--- config.mk ---
export PLATFORM = asap7
export DESIGN_NAME = scanner
export DESIGN_NICKNAME = d
export VERILOG_FILES = /design/src/rtl/scanner.sv
export SDC_FILE = /design/constraint.sdc
export NUM_CORES = 1
export LEC_CHECK = 0
export ABC_AREA = 1
export BUFFER_PORTS_ARGS = -buffer_cell BUFx2_ASAP7_75t_R
export CAP_MARGIN = 20
export CORE_MARGIN = 3
export CORE_UTILIZATION = 34
export CORNER = TC
export DETAILED_ROUTE_END_ITERATION = 12
export HOLD_SLACK_MARGIN = 3.0
export SYNTH_ARGS = -nofsm -noshare
export SYNTH_HDL_FRONTEND = slang
export SYNTH_SLANG_ARGS = --single-unit
export TNS_END_PERCENT = 50
--- constraint.sdc ---
# times in ps, capacitances in fF
create_clock -name clk_sys -period 860 [get_ports clk_sys]
set_input_delay 129 -clock clk_sys [delete_from_list [all_inputs] [get_ports clk_sys]]
set_output_delay 129 -clock clk_sys [all_outputs]
set_load 5 [all_outputs]
--- src/rtl/scanner.sv ---
// rtl/scanner.sv - four-digit multiplexed seven-segment scanner for an A+B / A-B calculator.
// Captures operands on each digit advance (unless held) and drives one digit per slot.
module scanner #(
    parameter int unsigned SCAN_DIV = 25000
) (
    input  logic       clk_sys,
    input  logic       rst,
    input  logic [3:0] A,
    input  logic [3:0] B,
    input  logic       K,
    input  logic       mm1,
    input  logic       mm2,
    input  logic       minus_in,
    output logic [7:0] out,
    output logic [1:0] ctrl,
    output logic       sf_out
);

    localparam int CW = $clog2(SCAN_DIV * 8) + 1;

    logic [CW-1:0] cnt_q, cnt_d;
    logic [1:0]    ctrl_q, ctrl_d;
    logic          sf_q, sf_d;
    logic [3:0]    a_q, a_d, b_q, b_d;
    logic          m_q, m_d;

    logic [CW-1:0] slot_len;
    logic          advance;

    function automatic logic [6:0] hex7(input logic [3:0] v);
        case (v)
            4'h0: hex7 = 7'h3F;
            4'h1: hex7 = 7'h06;
            4'h2: hex7 = 7'h5B;
            4'h3: hex7 = 7'h4F;
            4'h4: hex7 = 7'h66;
            4'h5: hex7 = 7'h6D;
            4'h6: hex7 = 7'h7D;
            4'h7: hex7 = 7'h07;
            4'h8: hex7 = 7'h7F;
            4'h9: hex7 = 7'h6F;
            4'hA: hex7 = 7'h77;
            4'hB: hex7 = 7'h7C;
            4'hC: hex7 = 7'h39;
            4'hD: hex7 = 7'h5E;
            4'hE: hex7 = 7'h79;
            default: hex7 = 7'h71;
        endcase
    endfunction

    // >= rather than == so a mode switch that shrinks the slot never strands the counter
    always_comb begin
        slot_len = CW'(SCAN_DIV) << {mm2, mm1};
        advance  = (cnt_q >= (slot_len - CW'(1)));
        cnt_d    = cnt_q + CW'(1);
        ctrl_d   = ctrl_q;
        sf_d     = 1'b0;
        a_d      = a_q;
        b_d      = b_q;
        m_d      = m_q;
        if (advance) begin
            cnt_d  = '0;
            ctrl_d = ctrl_q + 2'd1;
            sf_d   = 1'b1;
            if (!K) begin
                a_d = A;
                b_d = B;
                m_d = minus_in;
            end
        end
    end

    always_ff @(posedge clk_sys or posedge rst) begin
        if (rst) begin
            cnt_q  <= '0;
            ctrl_q <= 2'd0;
            sf_q   <= 1'b0;
            a_q    <= 4'd0;
            b_q    <= 4'd0;
            m_q    <= 1'b0;
        end else begin
            cnt_q  <= cnt_d;
            ctrl_q <= ctrl_d;
            sf_q   <= sf_d;
            a_q    <= a_d;
            b_q    <= b_d;
            m_q    <= m_d;
        end
    end

    logic [4:0] sum, mag, units;
    logic [3:0] diff;
    logic [1:0] tens;
    logic       neg;

    always_comb begin
        sum  = {1'b0, a_q} + {1'b0, b_q};
        diff = (a_q >= b_q) ? (a_q - b_q) : (b_q - a_q);
        neg  = m_q & (a_q < b_q);
        mag  = m_q ? {1'b0, diff} : sum;
        if (mag >= 5'd30) begin
            tens  = 2'd3;
            units = mag - 5'd30;
        end else if (mag >= 5'd20) begin
            tens  = 2'd2;
            units = mag - 5'd20;
        end else if (mag >= 5'd10) begin
            tens  = 2'd1;
            units = mag - 5'd10;
        end else begin
            tens  = 2'd0;
            units = mag;
        end
    end

    always_comb begin
        case (ctrl_q)
            2'd0:    out = {1'b0, hex7(units[3:0])};
            2'd1:    out = {neg, hex7({2'b00, tens})};
            2'd2:    out = {1'b0, hex7(b_q)};
            default: out = {1'b0, hex7(a_q)};
        endcase
    end

    assign ctrl   = ctrl_q;
    assign sf_out = sf_q;

endmodule

==> results.yml, run 1 <==
drt:
  avgRoutedWirePerCell_um: 1.63
  wl_m3_um: 391
  wirelength_um: 857
  wl_m4_um: 73
  ant_nets: 0
  top_layer: "M5"
  post_drt_via_cell_ratio: 6.25
  dr.pass1.iters: 2
  drt-m2-wl_um: 368
  drtIter0Drc: 38
  drc_errors: 0
  vias: 3285
setup_path:
  cp-start-kind: "flop"
  worstPathArrival_ps: 612
  crit_fanout: 8
  critPathRequiredTime_ps: 731
  cp-end-kind: "output port"
  path_class: "reg -> out"
  r2r_cells: 14
sta:
  setup-tns-final_ps: 0
  rsz0062_at_grt: "no"
  timing_hold_violations_final: 0
  setup_slack_ps: 119
  clock_skew_ps: 4.37
  worst_pin_slew_ps: 135
  clock.fmax_mhz: 1350
  slew_violations: 0
  slew_headroom_pct: 58.0
  min_period_ps: 741
  setup_viol: 0
  fin_crit_sh_pct: 86.2
synth:
  ys_types: 36
  synthFlopType: "DFFASRHQNx1"
  ys_warn_count: 1
  synth_top_cells_by_count: "INVx1, NAND2x1, AND3x1, AO21x1, DFFASRHQNx1"
  synth.area.top_cells: "DFFASRHQNx1, NAND2x1, OAI21x1, AND3x1, AO21x1"
  yosysMostFrequentCell: "INVx1"
  ys_ff_latch: 30
  yosys.area.top_type: "DFFASRHQNx1"
  seq_area_frac_synth_pct: 25.2
  avgSynthCellArea_um2: 0.115
  syn_area_um2: 45.2
  syn_inst: 393
  ys_async_sr_fraction_pct: 100
  synth_top_area_share_pct: 25.2
clocking:
  clock_path_buffers: 2
  clk_pin_slew_ps: 21
  h-tree-depth: 2
  cts_tree: "built"
  postCtsHoldBufs: 0
  cts_made_buffers: 5
  clk_latency_ps: 56
  cts_sinks: 30
  post_cts_resize_count: 0
  cts_root_buf: "BUFx4"
  cts_setup_buffers: 0
outcome:
  status: "completed"
floorplanning:
  rows: 41
  io_pins: 25
  fp.dieArea_um2: 307
  initial_core_util_pct: 35.5
  die_h_um: 17.5
  design.core.area_um2: 127
  die_width_um: 17.5
global_routing:
  grt_pass1_vias: 3023
  grt.total_usage_pct: 3.40
  grt_start_max_net_pins: 31
  grt_overflow_total: 0
  grt_pass1_wl_um: 1390
layout:
  diodes: 0
  synthToLayoutAreaGrowth_pct: 11.8
  final_cell_area_um2: 50.5
  nFillCells: 683
  final_nets: 463
  fin_util_pct: 39.7
  drive_above_1_share_pct: 23.6
power_and_ir_drop:
  switchingPower_uw: 204
  power_density_nw_per_um2: 7500
  ir_worst_vdd_uv: 1670
  power_uw: 379
  p_int_uw: 175
  power_frac_comb_pct: 74.2
  p_clk_share_pct: 9.2
  power_leakage_nw: 34.2
  swShare_pct: 53.8
  seq_power_share_pct: 16.5
hold_path:
  hold_path_class: "reg -> reg"
  hold_path_depth: 1
run:
  cap_viol_max_count: 0
placed_design:
  dp_hpwl_um: 710
  io_buffers: 24
  dpl_cell_area_um2: 49.6
  gp_congestion: 0.541
  preCtsSetupSlack_ps: 180
## power by group through the flow
stage	Clock, mW	Sequential (mW)	Combinational [mW]
floorplan	0	0.0540	0.259
global placement	0	0.0631	0.282
detailed placement	0	0.0635	0.284
CTS	0.0356	0.0626	0.284
global route	0.0367	0.0637	0.297
finish	0.0350	0.0626	0.281
## cell usage in the layout (no fill, tap or decap), drive strengths merged, types with 2 or more instances in the layout
master and instances:
NAND2 54, NOR3 2, BUF 33, OA21 12
AOI21 20, XNOR2 3, OA211 10, AO21 30
XOR2 8, OR3 18, AO22 2, AND3 30
AND4 3, NOR2 30, MAJ 2, DFFASRHQN 30
FA 6, AND2 15, NAND3 2, INV 70
TIEHI 30, OAI21 28, OR4 2
## critical path, cell delays in order (launching register included)
cell and delay (ps):
DFFASRHQNx1 90, INVx1 54, NOR2x1 26, FAx1 36, INVx1 30, FAx1 57, INVx1 19, OAI21x1 12
OAI21x1 35, NOR2x2 29, NOR2x2 26, INVx3 14, OAI21x1 24, NAND2x2 18, INVx4 14, NAND2x2 10
AO21x1 23, NAND2x1 11, BUFx2 28
## layout make-up
| cell class | count | area (µm²) | share of cell area, % |
|---|---|---|---|
| Clock inverter | 1 | 0.0875 | 0.173 |
| Multi-Input combinational cell | 281 | 29.3 | 57.9 |
| Sequential cell | 30 | 11.4 | 22.5 |
| Timing Repair Buffer | 26 | 1.98 | 3.92 |
| Clock buffer | 7 | 0.889 | 1.76 |
| Inverter | 69 | 3.25 | 6.43 |
| Tie cell | 30 | 1.31 | 2.60 |
| Tap cell | 82 | 2.39 | 4.73 |
## sequential cells by signal, summed over array words and instances, names as in the netlist
signal  count
a_q         4
b_q         4
cnt_q      18
ctrl        2
m_q         1
sf_out      1
## metrics by stage
stage	std cells	hold WS, ps
6_report	526	63.9
5_1_grt	526	67.3
4_1_cts	526	64.7
3_5_place_dp	518	64.4
3_3_place_gp	517	64.0
2_1_floorplan	422	61.2
## cells by family after synthesis
| group | share of synthesized area [%] |
|---|---|
| compound gates | 25.0 |
| xor+xnor | 3.94 |
| fa+ha+maj | 3.29 |
| buf+inv | 10.0 |
| flops | 25.2 |
| other cells | 0.0968 |
| simple gates | 32.5 |
## routing by layer
metal	track usage, %	up-vias
M1	-	1340
M2	8.23	1803
M3	6.12	123
M4	1.25	19
M5	0.985	0
M6	0	0
M7	0	-
## final timing paths
| check | slack, ps | start | end |
|---|---|---|---|
| max | 119 | a_q[0] | out[1] |
| min | 64 | cnt_q[17] | cnt_q[17] |
| max reg2reg | 454 | cnt_q[0] | cnt_q[14] |
| min reg2reg | 64 | cnt_q[17] | cnt_q[17] |
| max in group asynchronous | 729 | rst | cnt_q[2] |
| min in group asynchronous | 106 | rst | cnt_q[12] |
Power figures use the tool's default switching activity.
==> run 2, diff against run 1 <==
--- a/config.mk
+++ b/config.mk
@@ -12,6 +12,7 @@
 export CORE_UTILIZATION = 34
 export CORNER = TC
 export DETAILED_ROUTE_END_ITERATION = 12
+export GPL_TIMING_DRIVEN = 0
 export HOLD_SLACK_MARGIN = 3.0
 export SYNTH_ARGS = -nofsm -noshare
 export SYNTH_HDL_FRONTEND = slang
==> results.yml, run 2 (synthesis gave the netlist of run 1 again) <==
power_and_ir_drop:
  power_density_nw_per_um2: 7440
  power_leakage_nw: 35.5
  ir_worst_vdd_uv: 1660
drt:
  post_drt_via_cell_ratio: 6.16
  avgRoutedWirePerCell_um: 1.63
  dr.pass1.iters: 4
  drtIter0Drc: 45
  drc_errors: 0
  ant_nets: 0
  wirelength_um: 874
  vias: 3294
global_routing:
  grt_pass1_vias: 3075
  busiest_layer: "M2"
  grt_start_max_net_pins: 31
  grt_util_m3_pct: 6.53
  m2_usage_pct: 8.22
  grt.m4_usage_pct: 1.31
  grt_pass1_wl_um: 1440
  grt_overflow_total: 0
  grt.total_usage_pct: 3.51
clocking:
  h-tree-depth: 2
  cts_tree: "built"
  cts_sinks: 30
  clock_path_buffers: 2
  clk_pin_slew_ps: 20
  postCtsHoldBufs: 0
  clk_latency_ps: 55
  cts_setup_buffers: 0
  cts_root_buf: "BUFx4"
  post_cts_resize_count: 0
  cts_made_buffers: 5
sta:
  worst_pin_slew_ps: 266
  min_period_ps: 721
  slew_headroom_pct: 16.8
  rsz0062_at_grt: "no"
  setup_viol: 0
  whs_ps: 65.3
  fin_crit_sh_pct: 83.9
  slew_violations: 0
  setup_slack_ps: 139
  clock.fmax_mhz: 1390
  timing_hold_violations_final: 0
  clock_skew_ps: 4.33
  setup-tns-final_ps: 0
placed_design:
  preCtsSetupSlack_ps: 196
  dpl_cell_area_um2: 50.6
  dp_hpwl_um: 734
  gp_congestion: 0.539
  io_buffers: 24
floorplanning:
  fp.dieArea_um2: 307
  die_width_um: 17.5
  design.core.area_um2: 127
  rows: 41
  die_h_um: 17.5
  io_pins: 25
  initial_core_util_pct: 35.5
layout:
  largest-register: "cnt_q"
  diodes: 0
  final_nets: 473
  fin_util_pct: 40.5
  largest_reg_flops: 18
  synthToLayoutAreaGrowth_pct: 14.0
  final_cell_mix: "INVx1, NAND2x1"
  multiInputGateArea_um2: 29.3
  final_cell_area_um2: 51.5
  reg.largest.list: "cnt_q x18, a_q x4, b_q x4"
  drive_above_1_share_pct: 25.2
  final-seq-area_um2: 11.4
  final_common_cell: "INVx1"
  nFillCells: 672
setup_path:
  cp-start-kind: "flop"
  cp-end-kind: "output port"
  worstPathArrival_ps: 592
  crit_path_cell_trace: "BUFx2 > INVx1 > NOR2x1 > FAx1 > INVx1 > FAx1 > INVx1 > OAI21x1 > OAI21x1 > NOR2x2 > NOR2x2 > INVx3 > OAI21x1 > NAND2x2 > INVx4 > NAND2x2 > AO21x1 > NAND2x1 > BUFx2"
  crit_fanout: 8
  cpPeakStageDelay_ps: 56
  critPathRequiredTime_ps: 731
  path_class: "reg -> out"
  cpMaxStageDelayCell: "DFFASRHQNx1"
hold_path:
  hold_path_class: "reg -> reg"
outcome:
  status: "completed"
run:
  cap_viol_max_count: 0
run 2: cell count changes in the layout (fill, tap and decap cells not counted), sizes merged:
| cell | previous run | this run |
|---|---|---|
| INV | 70 | 69 |
| BUF | 33 | 43 |
run 2: power breakdown:
part           switching (mW)  total, mW  internal (mW)  leakage [nW]
clock                  0.0138     0.0340         0.0202          1.21
sequential            0.00904     0.0540         0.0450          4.82
combinational           0.181      0.295          0.114          29.5
run 2: cell type report:
class	instances	share of cell area, %
Buffer	12	2.46
Clock buffer	7	1.78
Sequential cell	30	22.1
Multi-Input combinational cell	281	56.8
Tie cell	30	2.55
Tap cell	82	4.64
Timing Repair Buffer	24	3.40
Inverter	69	6.31
run 2: final timing paths:
check	startpoint	cells after the start	slack, ps	to
min in group asynchronous	rst	2	138	a_q[2]
worst min register to register	cnt_q[17]	1	65	cnt_q[17]
max in group asynchronous	rst	2	677	cnt_q[13]
worst min-delay path	cnt_q[17]	1	65	cnt_q[17]
worst max-delay path	a_q[0]	19	139	out[1]
worst max register to register	cnt_q[0]	14	452	cnt_q[14]
run 2: metal layers:
metal / part of all wire (%) / vias to the layer above / routed length, µm
M4: 7.1 / 21 / 62
M2: 44 / 1797 / 383
M1: - / 1358 / -
M3: 46 / 118 / 401
M7: 0 / - / 0
M5: 3.0 / 0 / 26
M6: 0 / 0 / 0
run 2: worst max-delay path, delay by kind of cell (launching register included):
family                     cells  cell delay (ps)
and+or+nand+nor                6              118
DFF                            1               56
adders and majority gates      2               89
AOI/OAI and AO/OA              4               91
buffers and inverters          7              179
run 2: metrics by stage:
stage	instances	power [mW]
floorplan	422	0.313
global placement	528	0.350
detailed placement	528	0.353
CTS	535	0.387
global route	535	0.403
finish	535	0.383
